$ cat config.mk
export PLATFORM = asap7
export DESIGN_NAME = regfile_reader
export DESIGN_NICKNAME = d
export VERILOG_FILES = /design/src/rtl/regfile_reader.sv
export SDC_FILE = /design/constraint.sdc
export NUM_CORES = 1
export LEC_CHECK = 0
export CAP_MARGIN = 5
export CORE_MARGIN = 0.75
export CORE_UTILIZATION = 60
export CORNER = BC
export CTS_BUF_LIST = BUFx4_ASAP7_75t_R BUFx8_ASAP7_75t_R BUFx16f_ASAP7_75t_R
export CTS_CLUSTER_SIZE = 8
export DETAILED_ROUTE_END_ITERATION = 16
export DONT_BUFFER_PORTS = 1
export HOLD_SLACK_MARGIN = 5.0
export PLACE_DENSITY = 0.81
export SYNTH_ARGS = -nofsm -noshare
export SYNTH_HDL_FRONTEND = slang
export SYNTH_SLANG_ARGS = --single-unit
$ cat constraint.sdc
# times in ps, capacitances in fF
create_clock -name clk -period 230 [get_ports clk]
set_input_delay 23 -clock clk [delete_from_list [all_inputs] [get_ports clk]]
set_output_delay 23 -clock clk [all_outputs]
set_load 0.5 [all_outputs]
$ cat src/rtl/regfile_reader.sv
// regfile_reader
// Sequential read-out engine for the register file. A start command latches
// an address range; the engine then walks it through one combinational read
// port and presents each (address, data) pair on a valid/ready stream.
//
// Handshake: a word transfers on a rising edge where out_valid and out_ready
// are both high. Once out_valid is raised, out_addr/out_data are held until
// that transfer (or an abort/reset withdraws the word).
//
// Ports:
//   clk, rst            clock, synchronous active-high reset
//   start               begin a walk (sampled only when idle)
//   first_addr          first register of the range (sampled with start)
//   last_addr           last register of the range (sampled with start)
//   abort               end an active walk early
//   rd_address          register file read address (valid while reading)
//   rd_data             register file read data for rd_address
//   out_valid/out_ready stream handshake
//   out_addr/out_data   register index and contents of the current word
//   busy                high whenever a walk or its completion is in flight
//   done                one-cycle pulse when a walk completes or is aborted
//   state_dbg           current FSM state, for observation only
module regfile_reader #(
   parameter int ADDR_W    = 5,
   parameter int DATA_W    = 32,
   parameter bit SKIP_ZERO = 1'b0
) (
   input  logic              clk,
   input  logic              rst,
   input  logic              start,
   input  logic [ADDR_W-1:0] first_addr,
   input  logic [ADDR_W-1:0] last_addr,
   input  logic              abort,
   output logic [ADDR_W-1:0] rd_address,
   input  logic [DATA_W-1:0] rd_data,
   output logic              out_valid,
   input  logic              out_ready,
   output logic [ADDR_W-1:0] out_addr,
   output logic [DATA_W-1:0] out_data,
   output logic              busy,
   output logic              done,
   output logic [1:0]        state_dbg
);

   localparam logic [1:0] S_IDLE = 2'd0;
   localparam logic [1:0] S_READ = 2'd1;
   localparam logic [1:0] S_SEND = 2'd2;
   localparam logic [1:0] S_FIN  = 2'd3;

   localparam logic [ADDR_W-1:0] ADDR_ZERO = '0;
   localparam logic [ADDR_W-1:0] ADDR_ONE  = {{(ADDR_W-1){1'b0}}, 1'b1};
   localparam logic [ADDR_W-1:0] ADDR_MAX  = '1;

   logic [1:0]        state;
   logic [ADDR_W-1:0] cur;
   logic [ADDR_W-1:0] end_addr;
   logic [ADDR_W-1:0] next_cur;
   logic              last_word;

   // Address following cur, stepping over x0 when it is never emitted.
   always_comb begin
      next_cur = cur + ADDR_ONE;
      if (SKIP_ZERO && (next_cur == ADDR_ZERO)) begin
         next_cur = ADDR_ONE;
      end
   end

   // With x0 skipped, a range ending at 0 really ends at the top address,
   // otherwise the walk would step past its end and never terminate.
   always_comb begin
      last_word = (cur == end_addr);
      if (SKIP_ZERO && (end_addr == ADDR_ZERO) && (cur == ADDR_MAX)) begin
         last_word = 1'b1;
      end
   end

   always_ff @(posedge clk) begin
      if (rst) begin
         state     <= S_IDLE;
         cur       <= '0;
         end_addr  <= '0;
         out_valid <= 1'b0;
         out_addr  <= '0;
         out_data  <= '0;
      end else begin
         case (state)
            S_IDLE: begin
               if (start) begin
                  end_addr <= last_addr;
                  if (SKIP_ZERO && (first_addr == ADDR_ZERO)) begin
                     cur <= ADDR_ONE;
                     // Range consisting of x0 alone: nothing to emit.
                     state <= (last_addr == ADDR_ZERO) ? S_FIN : S_READ;
                  end else begin
                     cur   <= first_addr;
                     state <= S_READ;
                  end
               end
            end
            S_READ: begin
               if (abort) begin
                  state <= S_FIN;
               end else begin
                  out_addr  <= cur;
                  out_data  <= rd_data;
                  out_valid <= 1'b1;
                  state     <= S_SEND;
               end
            end
            S_SEND: begin
               // A word accepted together with abort has still transferred.
               if (abort) begin
                  out_valid <= 1'b0;
                  state     <= S_FIN;
               end else if (out_ready) begin
                  out_valid <= 1'b0;
                  if (last_word) begin
                     state <= S_FIN;
                  end else begin
                     cur   <= next_cur;
                     state <= S_READ;
                  end
               end
            end
            default: begin
               state <= S_IDLE;
            end
         endcase
      end
   end

   assign rd_address = cur;
   assign busy       = (state != S_IDLE);
   assign done       = (state == S_FIN);
   assign state_dbg  = state;

endmodule
Yosys cells after proc, flatten, opt, wreduce, memory -nomap -nowiden --
Index checks and enable logic that the tools add are counted. W data, S select, Z words.
Storage, ports and cells: register bits 50, word-level logic and storage cells 42, output and inout bits 47, input port bits 47
Operators by class: add/sub/neg operators 1, bitwise gates (word level) 1, equality and inequality tests 10, reductions and logical operators 9, multiplexer cells 15
Operator list (number):
- $mux W5 | 4
- $ne A2 B2 Y1 const B | 5
- $pmux W5 S2 | 1
- $mux W2 | 4
- $pmux W2 S3 | 1
- $reduce_and A2 Y1 | 3
- $reduce_bool A2 Y1 | 3
- $add A5 B1 Y5 const B | 1
- $eq A5 B5 Y1 | 1
- $reduce_and A5 Y1 | 1
- $eq A2 B2 Y1 const B | 2
- $mux W1 | 4
- $ne A3 B3 Y1 const B | 1
- $reduce_and A3 Y1 | 1
- $eq A2 B1 Y1 const B | 1
- $logic_not A2 Y1 | 1
- $pmux W1 S2 | 1
- $not A1 Y1 | 1

Depth between registers and ports, before layout --
Gate-level depths: netlist (run 1).
depth in word-level cells 5, depth in mapped cells 7, gate-level depth less buffers 5

Worst setup path after synthesis (run 1) --
No wires, ideal clock.
path type register -> register, start point reg cur[1] (netlist: rd_address[1]), end point reg cur[1] (netlist: rd_address[1]), arrival time 174.8 ps, stages on the path, launching flop included 8, path slack 46.1 ps, setup time 9.2 ps, period minus slack after synthesis 183.9 ps, required time 220.8 ps, path through DFFHQNx1 -> BUFx6f -> XOR2x1 -> OR5x1 -> AO21x1 -> BUFx6f -> AND3x2 -> AO32x1
On the way: word-level cells in the longest chain between the ends 5, elaborated cells between the ends (all ways) 8, classes of those cells 1 x add/sub; 2 x eq/ne; 4 x mux; 1 x reduce/logical
Ends and longest elaborated chain:
- start: declaration | RTL line 55 | logic [ADDR_W-1:0] cur;
- start signal: assignment | RTL line 95 | cur <= first_addr;
- start signal: assignment | RTL line 120 | cur <= next_cur;
- $add A5 B1 Y5 | RTL line 62 | next_cur = cur + ADDR_ONE;
- $mux W5 | RTL line 117 | if (last_word) begin
- $mux W5 | RTL line 115 | end else if (out_ready) begin
- $mux W5 | RTL line 112 | if (abort) begin
- $pmux W5 S2 | RTL line 86 | case (state)
Several ways; a longest one is shown, not always the timed one. The select of a mux whose other input is x is not followed. A chain may end at the register's enable or synchronous reset.

Worst setup path after layout (run 1) --
start point reg cur[2] (netlist: rd_address[2]), end point reg cur[2] (netlist: rd_address[2])
The elaborated chain is that of the path after synthesis.

==> implementation parameters, run 1 <==
Parameter                              Value

Run status
  Result of the run ... completed

Drt
  M3 wire length ... 298 um
  Final ANT Viol Nets ... 0
  Routed WL per cell ... 1.74 um
  Via count of the routed design ... 2387
  Per-cell via count in the routed design ... 6.50
  M4 routed wirelength ... 81 um
  Aggregate routed wire length ... 637 um
  Number of DRC violations after detailed routing ... 0
  Starting DRT DRC Count ... 38
  Wire length the detailed router placed on M2 ... 216 um
  Total iterations of the first detailed-routing run ... 3

Die
  Core Area ... 53.9 um^2
  Die Wd ... 8.93 um
  Starting density of the core ... 0.614
  Die Y-Extent ... 8.93 um
  Die ar. ... 79.7 um^2
  Top-level I/O count ... 94
  Floorplan row count ... 27

Run
  Max-capacitance violation count ... 0

Clock network
  Clock tree from TritonCTS ... built
  Clk pin slew, worst setup/hold paths ... 21 ps
  Clock latency of the later-clocked register in the worst-skew pair ... 44 ps
  Max Root-Sink Buffers ... 2
  PostCTS Resize Cnt ... 0
  Total clock buffers created by CTS ... 5
  Library cell used as clock root buffer ... BUFx4_ASAP7_75t_R
  Number of levels the H-tree was split into ... 2
  Setup fix buffers added after clock tree synthesis ... 0
  CTS Sinks ... 50

Logic synthesis
  Total of warnings raised by yosys ... 1
  Sequential fraction of the synthesis area ... 0.440
  Leading area contributor after synthesis ... DFFHQNx1_ASAP7_75t_R
  Dominant register cell in the synthesized netlist ... DFFHQNx1_ASAP7_75t_R
  Number of nets in the synthesized netlist ... 305
  Synth Cell Area ... 33.1 um^2
  Top cell type's share of synthesized area ... 0.440
  Asr flop ratio synth ... 0
  Distinct cell type count after synthesis ... 26
  Seq cells post-synth ... 50
  Number of instances in the synthesized netlist ... 258
  Average footprint of a synthesized cell ... 0.128 um^2
  Area contributors post-synth ... DFFHQNx1_ASAP7_75t_R (44%), OA211x2_ASAP7_75t_R (17%), OR2x2_ASAP7_75t_R (8.7%)

Worst setup path
  Critical Path Sink Type ... flip-flop
  Largest stage delay on the critical path ... 49 ps
  Kind of start point of the critical path ... flip-flop
  Cell chain of the critical path ... XOR2x2 > OR5x1 > AO21x1 > AND3x2 > AOI211x1 > BUFx2
  Required time at the endpoint of the critical path ... 269 ps
  Reg-to-reg setup timing slack ... 33 ps
  Maximum net fanout on the critical path ... 6
  Worst EP arrival ... 236 ps
  Worst setup path class ... flip-flop to flip-flop
  Cell with the largest stage delay on the worst path ... DFFHQNx1_ASAP7_75t_R

Cells and area
  Fraction of the core area covered by cells at the end of the flow ... 0.723
  Fillers ... 264
  Share of post-route cells with drive strength above 1 ... 0.534
  Sequential cell area ... 14.6 um^2
  Multi-input gate area in the final layout ... 14.7 um^2
  Final layout net count ... 359
  Count of antenna diodes in the layout ... 0
  Area growth syn-to-layout ... 17.7%

Power and ir drop
  Internal Pwr Total ... 0.000579 W
  VDD IR max ... 5.19 mV
  Part of the power in combinational logic ... 0.245
  Total leakage power ... 25.0 nW
  Share of power burned in the clock network ... 0.262
  Pwr Density ... 20500 mW/mm^2
  Post-route total power ... 0.000798 W
  Switching share of total power ... 0.275
  Sequential share of power ... 0.493
  Switching power ... 0.000219 W

Global route
  First-pass GRT wire length ... 1010 um
  Number of global-route vias before repair ... 2386
  Pin count of the biggest net entering global routing ... 43
  Total grt overflow ... 0
  All-layer global routing usage ... 0.0992

Min path
  HP Class ... primary input to flip-flop

STA
  Final max-slew violation count ... 0
  Unrepaired setup endpoints after global routing ... no
  Post-route minimum period ... 197 ps
  Worst slew margin relative to its limit ... 0.687
  Transition time at the pin with the least slew margin ... 100 ps
  Peak clock frequency supported by timing ... 5080 MHz
  Setup-failing EPs final ... 0
  Final Hold Vio Count ... 0
  Min setup slack post-route ... 33.3 ps
  Final clock skew ... 2.56 ps
  Setup TNS Final ... 0 ps
  Period utilisation layout ... 0.855

Placement
  Count of port buffers added during placement ... 0
  GPL Wtd Cong ... 0.515
  Setup WS pre-CTS ... 38.5 ps
  Post-detailed-placement half-perimeter wirelength ... 416 um
[worst max-delay path, delay by kind of cell, from the launching register on]
family,cells,cell delay (ps)
buffers and inverters,1,14
AND/OR/NAND/NOR,2,59
XOR/XNOR,1,25
AO/OA/AOI/OAI,2,43
flip-flops,1,49
[power by group through the flow]
stage	clock network [W]	logic, W	registers [W]
2_1_floorplan	0	0.000157	0.000406
3_3_place_gp	0	0.000164	0.000407
3_5_place_dp	0	0.000165	0.000407
4_1_cts	0.000212	0.000195	0.000394
5_1_grt	0.000221	0.000205	0.000396
6_report	0.000209	0.000195	0.000394
[layout by cell type (no fill, tap or decap), drive strengths merged]
cell / n
INV: 52
AO21: 4
AOI211: 4
AO22: 1
OR2: 33
OR4: 1
OAI22: 1
OR3: 2
AND4: 1
BUF: 72
OA211: 47
OR5: 1
NOR2: 5
DFFHQN: 50
NAND2: 15
OA21: 5
OAI21: 1
AND2: 4
XOR2: 5
AOI21: 4
AO32: 2
AND3: 3
[final timing paths]
path | startpoint | end | depth (start not counted)
max reg2reg | rd_address[2] | rd_address[2] | 6
min | first_addr[2] | rd_address[2] | 4
min reg2reg | out_data[30] | out_data[30] | 2
max | rd_address[2] | rd_address[2] | 6
[cell families after synthesis]
kind of cell,synth area share
flops,0.440
simple gates,0.174
compound gates,0.246
buf+inv,0.115
xor+xnor,0.0251
[layout make-up]
cell class,instances,area share
Sequential cell,50,0.374
Clock buffer,6,0.0213
Tap cell,54,0.0404
Timing Repair Buffer,66,0.126
Multi-Input combinational cell,139,0.378
Inverter,50,0.0561
Clock inverter,2,0.00411
[layer usage]
metal | up-vias | GRT usage | share of wire
M4 | 51 | 0.0399 | 0.13
M2 | 1192 | 0.207 | 0.34
M7 | - | 0 | 0
M1 | 947 | - | -
M6 | 0 | 0 | 0
M5 | 0 | 0.0336 | 0.064
M3 | 197 | 0.204 | 0.47
[stage by stage]
stage | std cells | cell area [um^2] | hold WS [ps]
after floorplan | 258 | 33.1 | 31.9
after global placement | 301 | 33.8 | 19.2
after detailed placement | 301 | 33.8 | 19.2
after CTS | 367 | 39.0 | 5.18
after global routing | 367 | 39.0 | 6.51
final | 367 | 39.0 | 5.69
[timing repair]
| item | CTS | global route |
|---|---|---|
| hold endpoints to repair | 45 | 0 |
| setup endpoints to repair | 0 | 0 |
| hold buffers | 58 | 0 |
[flip-flops by register name (all words and copies together) (netlist names)]
| name | cells |
|---|---|
| out_addr | 5 |
| state_dbg | 2 |
| out_data | 32 |
| end_addr | 5 |
| out_valid | 1 |
| rd_address | 5 |
[synthesized netlist by cell type (2+ instances only)]
cell type	n
OA21x2_ASAP7_75t_R	5
AOI21x1_ASAP7_75t_R	4
DFFHQNx1_ASAP7_75t_R	50
XOR2x2_ASAP7_75t_R	3
AND2x2_ASAP7_75t_R	4
AO32x1_ASAP7_75t_R	2
AND3x1_ASAP7_75t_R	2
XOR2x1_ASAP7_75t_R	2
AO21x1_ASAP7_75t_R	4
AOI211x1_ASAP7_75t_R	4
BUFx2_ASAP7_75t_R	15
NOR2x1_ASAP7_75t_R	5
OA211x2_ASAP7_75t_R	47
OR3x1_ASAP7_75t_R	2
BUFx6f_ASAP7_75t_R	3
NAND2x1_ASAP7_75t_R	15
INVx1_ASAP7_75t_R	50
OR2x2_ASAP7_75t_R	33
No activity file was read; power rests on OpenSTA's default activity.
==> run 2: changes to the inputs <==
--- a/config.mk
+++ b/config.mk
@@ -6,15 +6,15 @@
 export NUM_CORES = 1
 export LEC_CHECK = 0
 export CAP_MARGIN = 5
-export CORE_MARGIN = 0.75
-export CORE_UTILIZATION = 60
+export CORE_MARGIN = 1
+export CORE_UTILIZATION = 57
 export CORNER = BC
 export CTS_BUF_LIST = BUFx4_ASAP7_75t_R BUFx8_ASAP7_75t_R BUFx16f_ASAP7_75t_R
 export CTS_CLUSTER_SIZE = 8
 export DETAILED_ROUTE_END_ITERATION = 16
 export DONT_BUFFER_PORTS = 1
 export HOLD_SLACK_MARGIN = 5.0
-export PLACE_DENSITY = 0.81
+export PLACE_DENSITY = 0.8
 export SYNTH_ARGS = -nofsm -noshare
 export SYNTH_HDL_FRONTEND = slang
 export SYNTH_SLANG_ARGS = --single-unit
==> run 2 against run 1 <==
Net effect: setup slack worse by 3.0 ps; fmax shrank 1.5%; non-clock buffer count grew 1; utilization shrank 1.7 points; highest routed layer unchanged; first-iteration DRC count increased by 55%.
==> implementation parameters, run 2 (synthesis results as in run 1) <==
Parameter                              Value

Cells and area
  Area growth syn-to-layout ... 17.6%
  Count of antenna diodes in the layout ... 0
  Top library cells by usage in the layout, fill and taps aside ... BUFx2_ASAP7_75t_R (58), INVx1_ASAP7_75t_R (50), DFFHQNx1_ASAP7_75t_R (50)
  Most flops, register ... out_data
  Share of post-route cells with drive strength above 1 ... 0.535
  Final layout net count ... 360
  Flip-flop count of the largest register after layout ... 32
  Final standard cell count with taps included and fillers excluded ... 368
  Most common cell after layout, fill and taps aside ... BUFx2_ASAP7_75t_R
  Final std cell area, no fill ... 38.9 um^2

STA
  Final Hold Vio Count ... 0
  Final max-slew violation count ... 0
  Setup-failing EPs final ... 0
  Peak clock frequency supported by timing ... 5010 MHz
  Transition time at the pin with the least slew margin ... 101 ps
  Period utilisation layout ... 0.868
  Worst slew margin relative to its limit ... 0.683
  Post-route minimum period ... 200 ps
  Min setup slack post-route ... 30.3 ps
  Unrepaired setup endpoints after global routing ... no
  Final clock skew ... 2.80 ps
  Setup TNS Final ... 0 ps

Power and ir drop
  VDD IR max ... 3.56 mV
  Share of power burned in the clock network ... 0.239
  Total leakage power ... 24.9 nW
  Switching share of total power ... 0.272
  Switching power ... 0.000211 W
  Internal Pwr Total ... 0.000566 W
  Post-route total power ... 0.000777 W
  Sequential share of power ... 0.507
  Part of the power in combinational logic ... 0.254
  Pwr Density ... 20000 mW/mm^2

Drt
  M4 routed wirelength ... 110 um
  Starting DRT DRC Count ... 59
  Aggregate routed wire length ... 694 um
  M3 wire length ... 318 um
  Number of DRC violations after detailed routing ... 0
  Per-cell via count in the routed design ... 6.69
  Final ANT Viol Nets ... 0
  Routed WL per cell ... 1.89 um
  Via count of the routed design ... 2461
  Wire length the detailed router placed on M2 ... 217 um
  Total iterations of the first detailed-routing run ... 3

Clock network
  Clock latency of the later-clocked register in the worst-skew pair ... 43 ps
  Clock tree from TritonCTS ... built
  Library cell used as clock root buffer ... BUFx4_ASAP7_75t_R
  Max Root-Sink Buffers ... 2
  Number of levels the H-tree was split into ... 2
  CTS Sinks ... 50
  Total clock buffers created by CTS ... 5
  Setup fix buffers added after clock tree synthesis ... 0
  Clk pin slew, worst setup/hold paths ... 20 ps

Placement
  GPL Wtd Cong ... 0.513
  Post-detailed-placement half-perimeter wirelength ... 464 um
  Total instance count after detailed placement ... 302
  Setup WS pre-CTS ... 36.8 ps
  Cell area reported after detailed placement ... 33.9 um^2
  Count of port buffers added during placement ... 0

Global route
  First-pass GRT wire length ... 1060 um
  Number of global-route vias before repair ... 2266
  All-layer global routing usage ... 0.0915
  Total grt overflow ... 0
  Pin count of the biggest net entering global routing ... 33

Worst setup path
  Kind of start point of the critical path ... flip-flop
  Worst EP arrival ... 237 ps
  Worst setup path class ... flip-flop to flip-flop
  Required time at the endpoint of the critical path ... 267 ps
  Maximum net fanout on the critical path ... 6
  Worst Reg-to-Reg Cells ... 6
  Critical Path Sink Type ... flip-flop

Min path
  HP Class ... primary input to flip-flop
  Worst Hold Path Cells ... 3

Die
  Top-level I/O count ... 94
  Die Wd ... 9.62 um
  Starting density of the core ... 0.601
  Die ar. ... 92.6 um^2
  Core Area ... 55.1 um^2
  Die Y-Extent ... 9.62 um
  Floorplan row count ... 27

Run
  Max-capacitance violation count ... 0

Run status
  Result of the run ... completed
run 2: cell types whose count changed in the layout (fill, tap and decap cells not counted):
cell	previous run	this run
INVx5_ASAP7_75t_R	1	0
BUFx8_ASAP7_75t_R	0	1
BUFx4_ASAP7_75t_R	5	6
BUFx3_ASAP7_75t_R	8	9
BUFx16f_ASAP7_75t_R	1	0
run 2: worst paths after layout:
kind | start | to | slack (ps)
worst max-delay path | rd_address[2] | rd_address[4] | 30
worst min-delay path | out_ready | state_dbg[1] | 7
worst max register to register | rd_address[2] | rd_address[4] | 30
worst min register to register | out_data[27] | out_data[27] | 52
run 2: cell type report:
class                   instances  area, um^2
multi-input cells             139        14.7
well taps                      54        1.57
repair buffers                 67        5.02
clock buffers                   7       0.787
inverters                      50        2.19
clock inverters                 1      0.0583
fillers                       281        16.2
flip-flops and latches         50        14.6
run 2: stage by stage:
| stage | utilization | hold WS [ps] |
|---|---|---|
| floorplan | - | 31.9 |
| global placement | 0.614 | 19.1 |
| detailed placement | 0.614 | 19.3 |
| CTS | 0.706 | 7.34 |
| global route | 0.706 | 7.74 |
| finish | 0.706 | 7.33 |
run 2: per-layer routing:
metal  global-route usage  part of all wire  up-vias
M1                      -                 -      949
M2                  0.181              0.31     1237
M3                  0.184              0.46      216
M4                 0.0488              0.16       59
M5                 0.0343             0.069        0
M6                      0                 0        0
M7                      0                 0        -
run 2: power groups by stage:
stage / Combinational (W) / Clock (W) / Sequential (W)
after floorplan: 0.000157 / 0 / 0.000406
after global placement: 0.000166 / 0 / 0.000406
after detailed placement: 0.000167 / 0 / 0.000407
after CTS: 0.000196 / 0.000187 / 0.000394
after global routing: 0.000206 / 0.000196 / 0.000395
final: 0.000197 / 0.000186 / 0.000394
run 2: critical path: stages (launching register included):
cell and delay [ps]:
DFFHQNx1_ASAP7_75t_R 49, XOR2x2_ASAP7_75t_R 25, OR5x1_ASAP7_75t_R 34, AO21x1_ASAP7_75t_R 33
AND3x2_ASAP7_75t_R 26, AOI211x1_ASAP7_75t_R 11, BUFx2_ASAP7_75t_R 15
run 2: timing repair:
item / 4_1_cts / 5_1_grt
hold buffers: 58 / 0
gates resized for setup: 0 / 0
hold endpoints to repair: 45 / 0
==> run 3: changes to the inputs <==
--- a/config.mk
+++ b/config.mk
@@ -6,6 +6,7 @@
 export NUM_CORES = 1
 export LEC_CHECK = 0
 export CAP_MARGIN = 5
+export CORE_ASPECT_RATIO = 1.75
 export CORE_MARGIN = 1
 export CORE_UTILIZATION = 57
 export CORNER = BC
==> run 3 against run 2 <==
Net effect: wire length shrank 0.43%; clock skew shrank 0.51 ps; largest cell class unchanged; combinational power about the same; first-iteration DRC count down 1.7%; clock power decreased by 9.7%; utilization decreased by 1.7 points; power shrank 2.0%; final cell count grew 5.4%.
==> implementation parameters, run 3 (synthesis results as in run 1) <==
Parameter                              Value

STA
  Setup-failing EPs final ... 0
  Period utilisation layout ... 0.864
  Final clock skew ... 2.29 ps
  Post-route minimum period ... 199 ps
  Unrepaired setup endpoints after global routing ... no
  Peak clock frequency supported by timing ... 5030 MHz
  Final max-slew violation count ... 0
  Transition time at the pin with the least slew margin ... 89.7 ps
  Hold_ws ... 9.01 ps
  Setup TNS Final ... 0 ps
  Final Hold Vio Count ... 0
  Worst slew margin relative to its limit ... 0.720

Power and ir drop
  Sequential share of power ... 0.520
  Share of power burned in the clock network ... 0.220
  Switching power ... 0.000204 W
  VDD IR max ... 12.8 mV
  Pwr Density ... 19300 mW/mm^2
  Part of the power in combinational logic ... 0.259
  Internal Pwr Total ... 0.000557 W
  Total leakage power ... 24.8 nW
  Switching share of total power ... 0.268

Cells and area
  Final layout net count ... 361
  Sequential cell area ... 14.6 um^2
  Final standard cell count with taps included and fillers excluded ... 388
  Most common cell after layout, fill and taps aside ... BUFx2_ASAP7_75t_R
  Fillers ... 276
  Most flops, register ... out_data
  Top library cells by usage in the layout, fill and taps aside ... BUFx2_ASAP7_75t_R (60), INVx1_ASAP7_75t_R (50), DFFHQNx1_ASAP7_75t_R (50)
  Share of post-route cells with drive strength above 1 ... 0.535
  Area growth syn-to-layout ... 19.1%
  Count of antenna diodes in the layout ... 0
  Flip-flop count of the largest register after layout ... 32
  Final std cell area, no fill ... 39.4 um^2
  Multi-input gate area in the final layout ... 14.7 um^2
  Fraction of the core area covered by cells at the end of the flow ... 0.690

Drt
  Via count of the routed design ... 2431
  Wire length the detailed router placed on M2 ... 205 um
  Final ANT Viol Nets ... 0
  M3 wire length ... 360 um
  Starting DRT DRC Count ... 58
  Routed WL per cell ... 1.78 um
  M4 routed wirelength ... 78 um
  Per-cell via count in the routed design ... 6.27
  Aggregate routed wire length ... 691 um
  Number of DRC violations after detailed routing ... 0
  Total iterations of the first detailed-routing run ... 4

Min path
  Hold Path End ... rd_address[2]
  Worst Hold Path Cells ... 4
  Worst Min Path Start ... first_addr[2]
  HP Class ... primary input to flip-flop

Worst setup path
  Reg2reg start ... rd_address[2]
  Worst setup path class ... flip-flop to flip-flop
  Kind of start point of the critical path ... flip-flop
  Required time at the endpoint of the critical path ... 266 ps
  Worst EP arrival ... 235 ps
  Reg-to-reg setup timing slack ... 31 ps
  Worst Reg-to-Reg Cells ... 6
  Critical Path Sink Type ... flip-flop
  Maximum net fanout on the critical path ... 6
  End of the worst register-to-register path ... rd_address[0]

Clock network
  Number of levels the H-tree was split into ... 2
  CTS Sinks ... 50
  Total clock buffers created by CTS ... 5
  Clk pin slew, worst setup/hold paths ... 19 ps
  Clock tree from TritonCTS ... built
  Setup fix buffers added after clock tree synthesis ... 0
  Clock latency of the later-clocked register in the worst-skew pair ... 42 ps
  Library cell used as clock root buffer ... BUFx4_ASAP7_75t_R
  Max Root-Sink Buffers ... 2

Die
  Core Area ... 57.2 um^2
  Die Y-Extent ... 12.1 um
  Die ar. ... 93.8 um^2
  Starting density of the core ... 0.579
  Die Wd ... 7.76 um
  Top-level I/O count ... 94
  Floorplan row count ... 37

Run status
  Result of the run ... completed

Global route
  Total grt overflow ... 0
  Number of global-route vias before repair ... 2460
  All-layer global routing usage ... 0.0942
  Pin count of the biggest net entering global routing ... 43
  First-pass GRT wire length ... 1130 um

Run
  Max-capacitance violation count ... 0

Placement
  GPL Wtd Cong ... 0.576
  Total instance count after detailed placement ... 321
  Cell area reported after detailed placement ... 34.4 um^2
  Count of port buffers added during placement ... 0
  Post-detailed-placement half-perimeter wirelength ... 476 um
## run 3: changes by cell type in the layout (fill, tap and decap cells not counted), sizes merged
cell | before | now
BUF | 74 | 75
INV | 51 | 50
## run 3: area by class of cell
cell class                      instances  share of cell area
Multi-Input combinational cell        139               0.373
Sequential cell                        50               0.370
Tap cell                               74              0.0547
Clock buffer                            7              0.0181
Timing Repair Buffer                   68               0.129
Inverter                               50              0.0555
## run 3: critical path, stage by stage, from the launching register on
cell                  delay, ps
DFFHQNx1_ASAP7_75t_R         49
XOR2x2_ASAP7_75t_R           25
OR5x1_ASAP7_75t_R            34
AO21x1_ASAP7_75t_R           32
AND3x2_ASAP7_75t_R           25
AOI211x1_ASAP7_75t_R         11
BUFx2_ASAP7_75t_R            15
## run 3: timing repair
action | in CTS | in global routing
hold buffers | 60 | 0
endpoints found under the hold margin | 45 | 0
endpoints found under the setup margin | 0 | 0
gates resized for setup | 0 | 0
## run 3: metal layers
layer  GRT usage  up-vias  part of all wire
M7             0        -                 0
M6             0        0                 0
M5        0.0432        0             0.068
M4        0.0433       59              0.11
M3         0.203      184              0.52
M2         0.169     1237              0.30
M1             -      951                 -
## run 3: power groups by stage
stage / clock [W] / sequential, W / combinational [W]
6_report: 0.000168 / 0.000396 / 0.000197
5_1_grt: 0.000178 / 0.000398 / 0.000207
4_1_cts: 0.000171 / 0.000396 / 0.000197
3_5_place_dp: 0 / 0.000409 / 0.000165
3_3_place_gp: 0 / 0.000408 / 0.000164
2_1_floorplan: 0 / 0.000406 / 0.000157
## run 3: how the worst max path moves through the flow
stage	from	endpoint	slack, ps	cells past startpoint
after global routing	rd_address[2]	rd_address[0]	26	6
final	rd_address[2]	rd_address[0]	31	6
after floorplan	rd_address[1]	rd_address[1]	46	7
after CTS	rd_address[2]	rd_address[0]	32	6
after global placement	rd_address[2]	rd_address[3]	42	5
after detailed placement	rd_address[2]	rd_address[3]	37	5
## run 3: per-stage QoR
stage | total power, W | setup WS, ps
CTS | 0.000764 | 31.8
floorplan | 0.000563 | 46.1
global placement | 0.000573 | 41.5
finish | 0.000762 | 31.4
global route | 0.000783 | 26.0
detailed placement | 0.000574 | 37.5
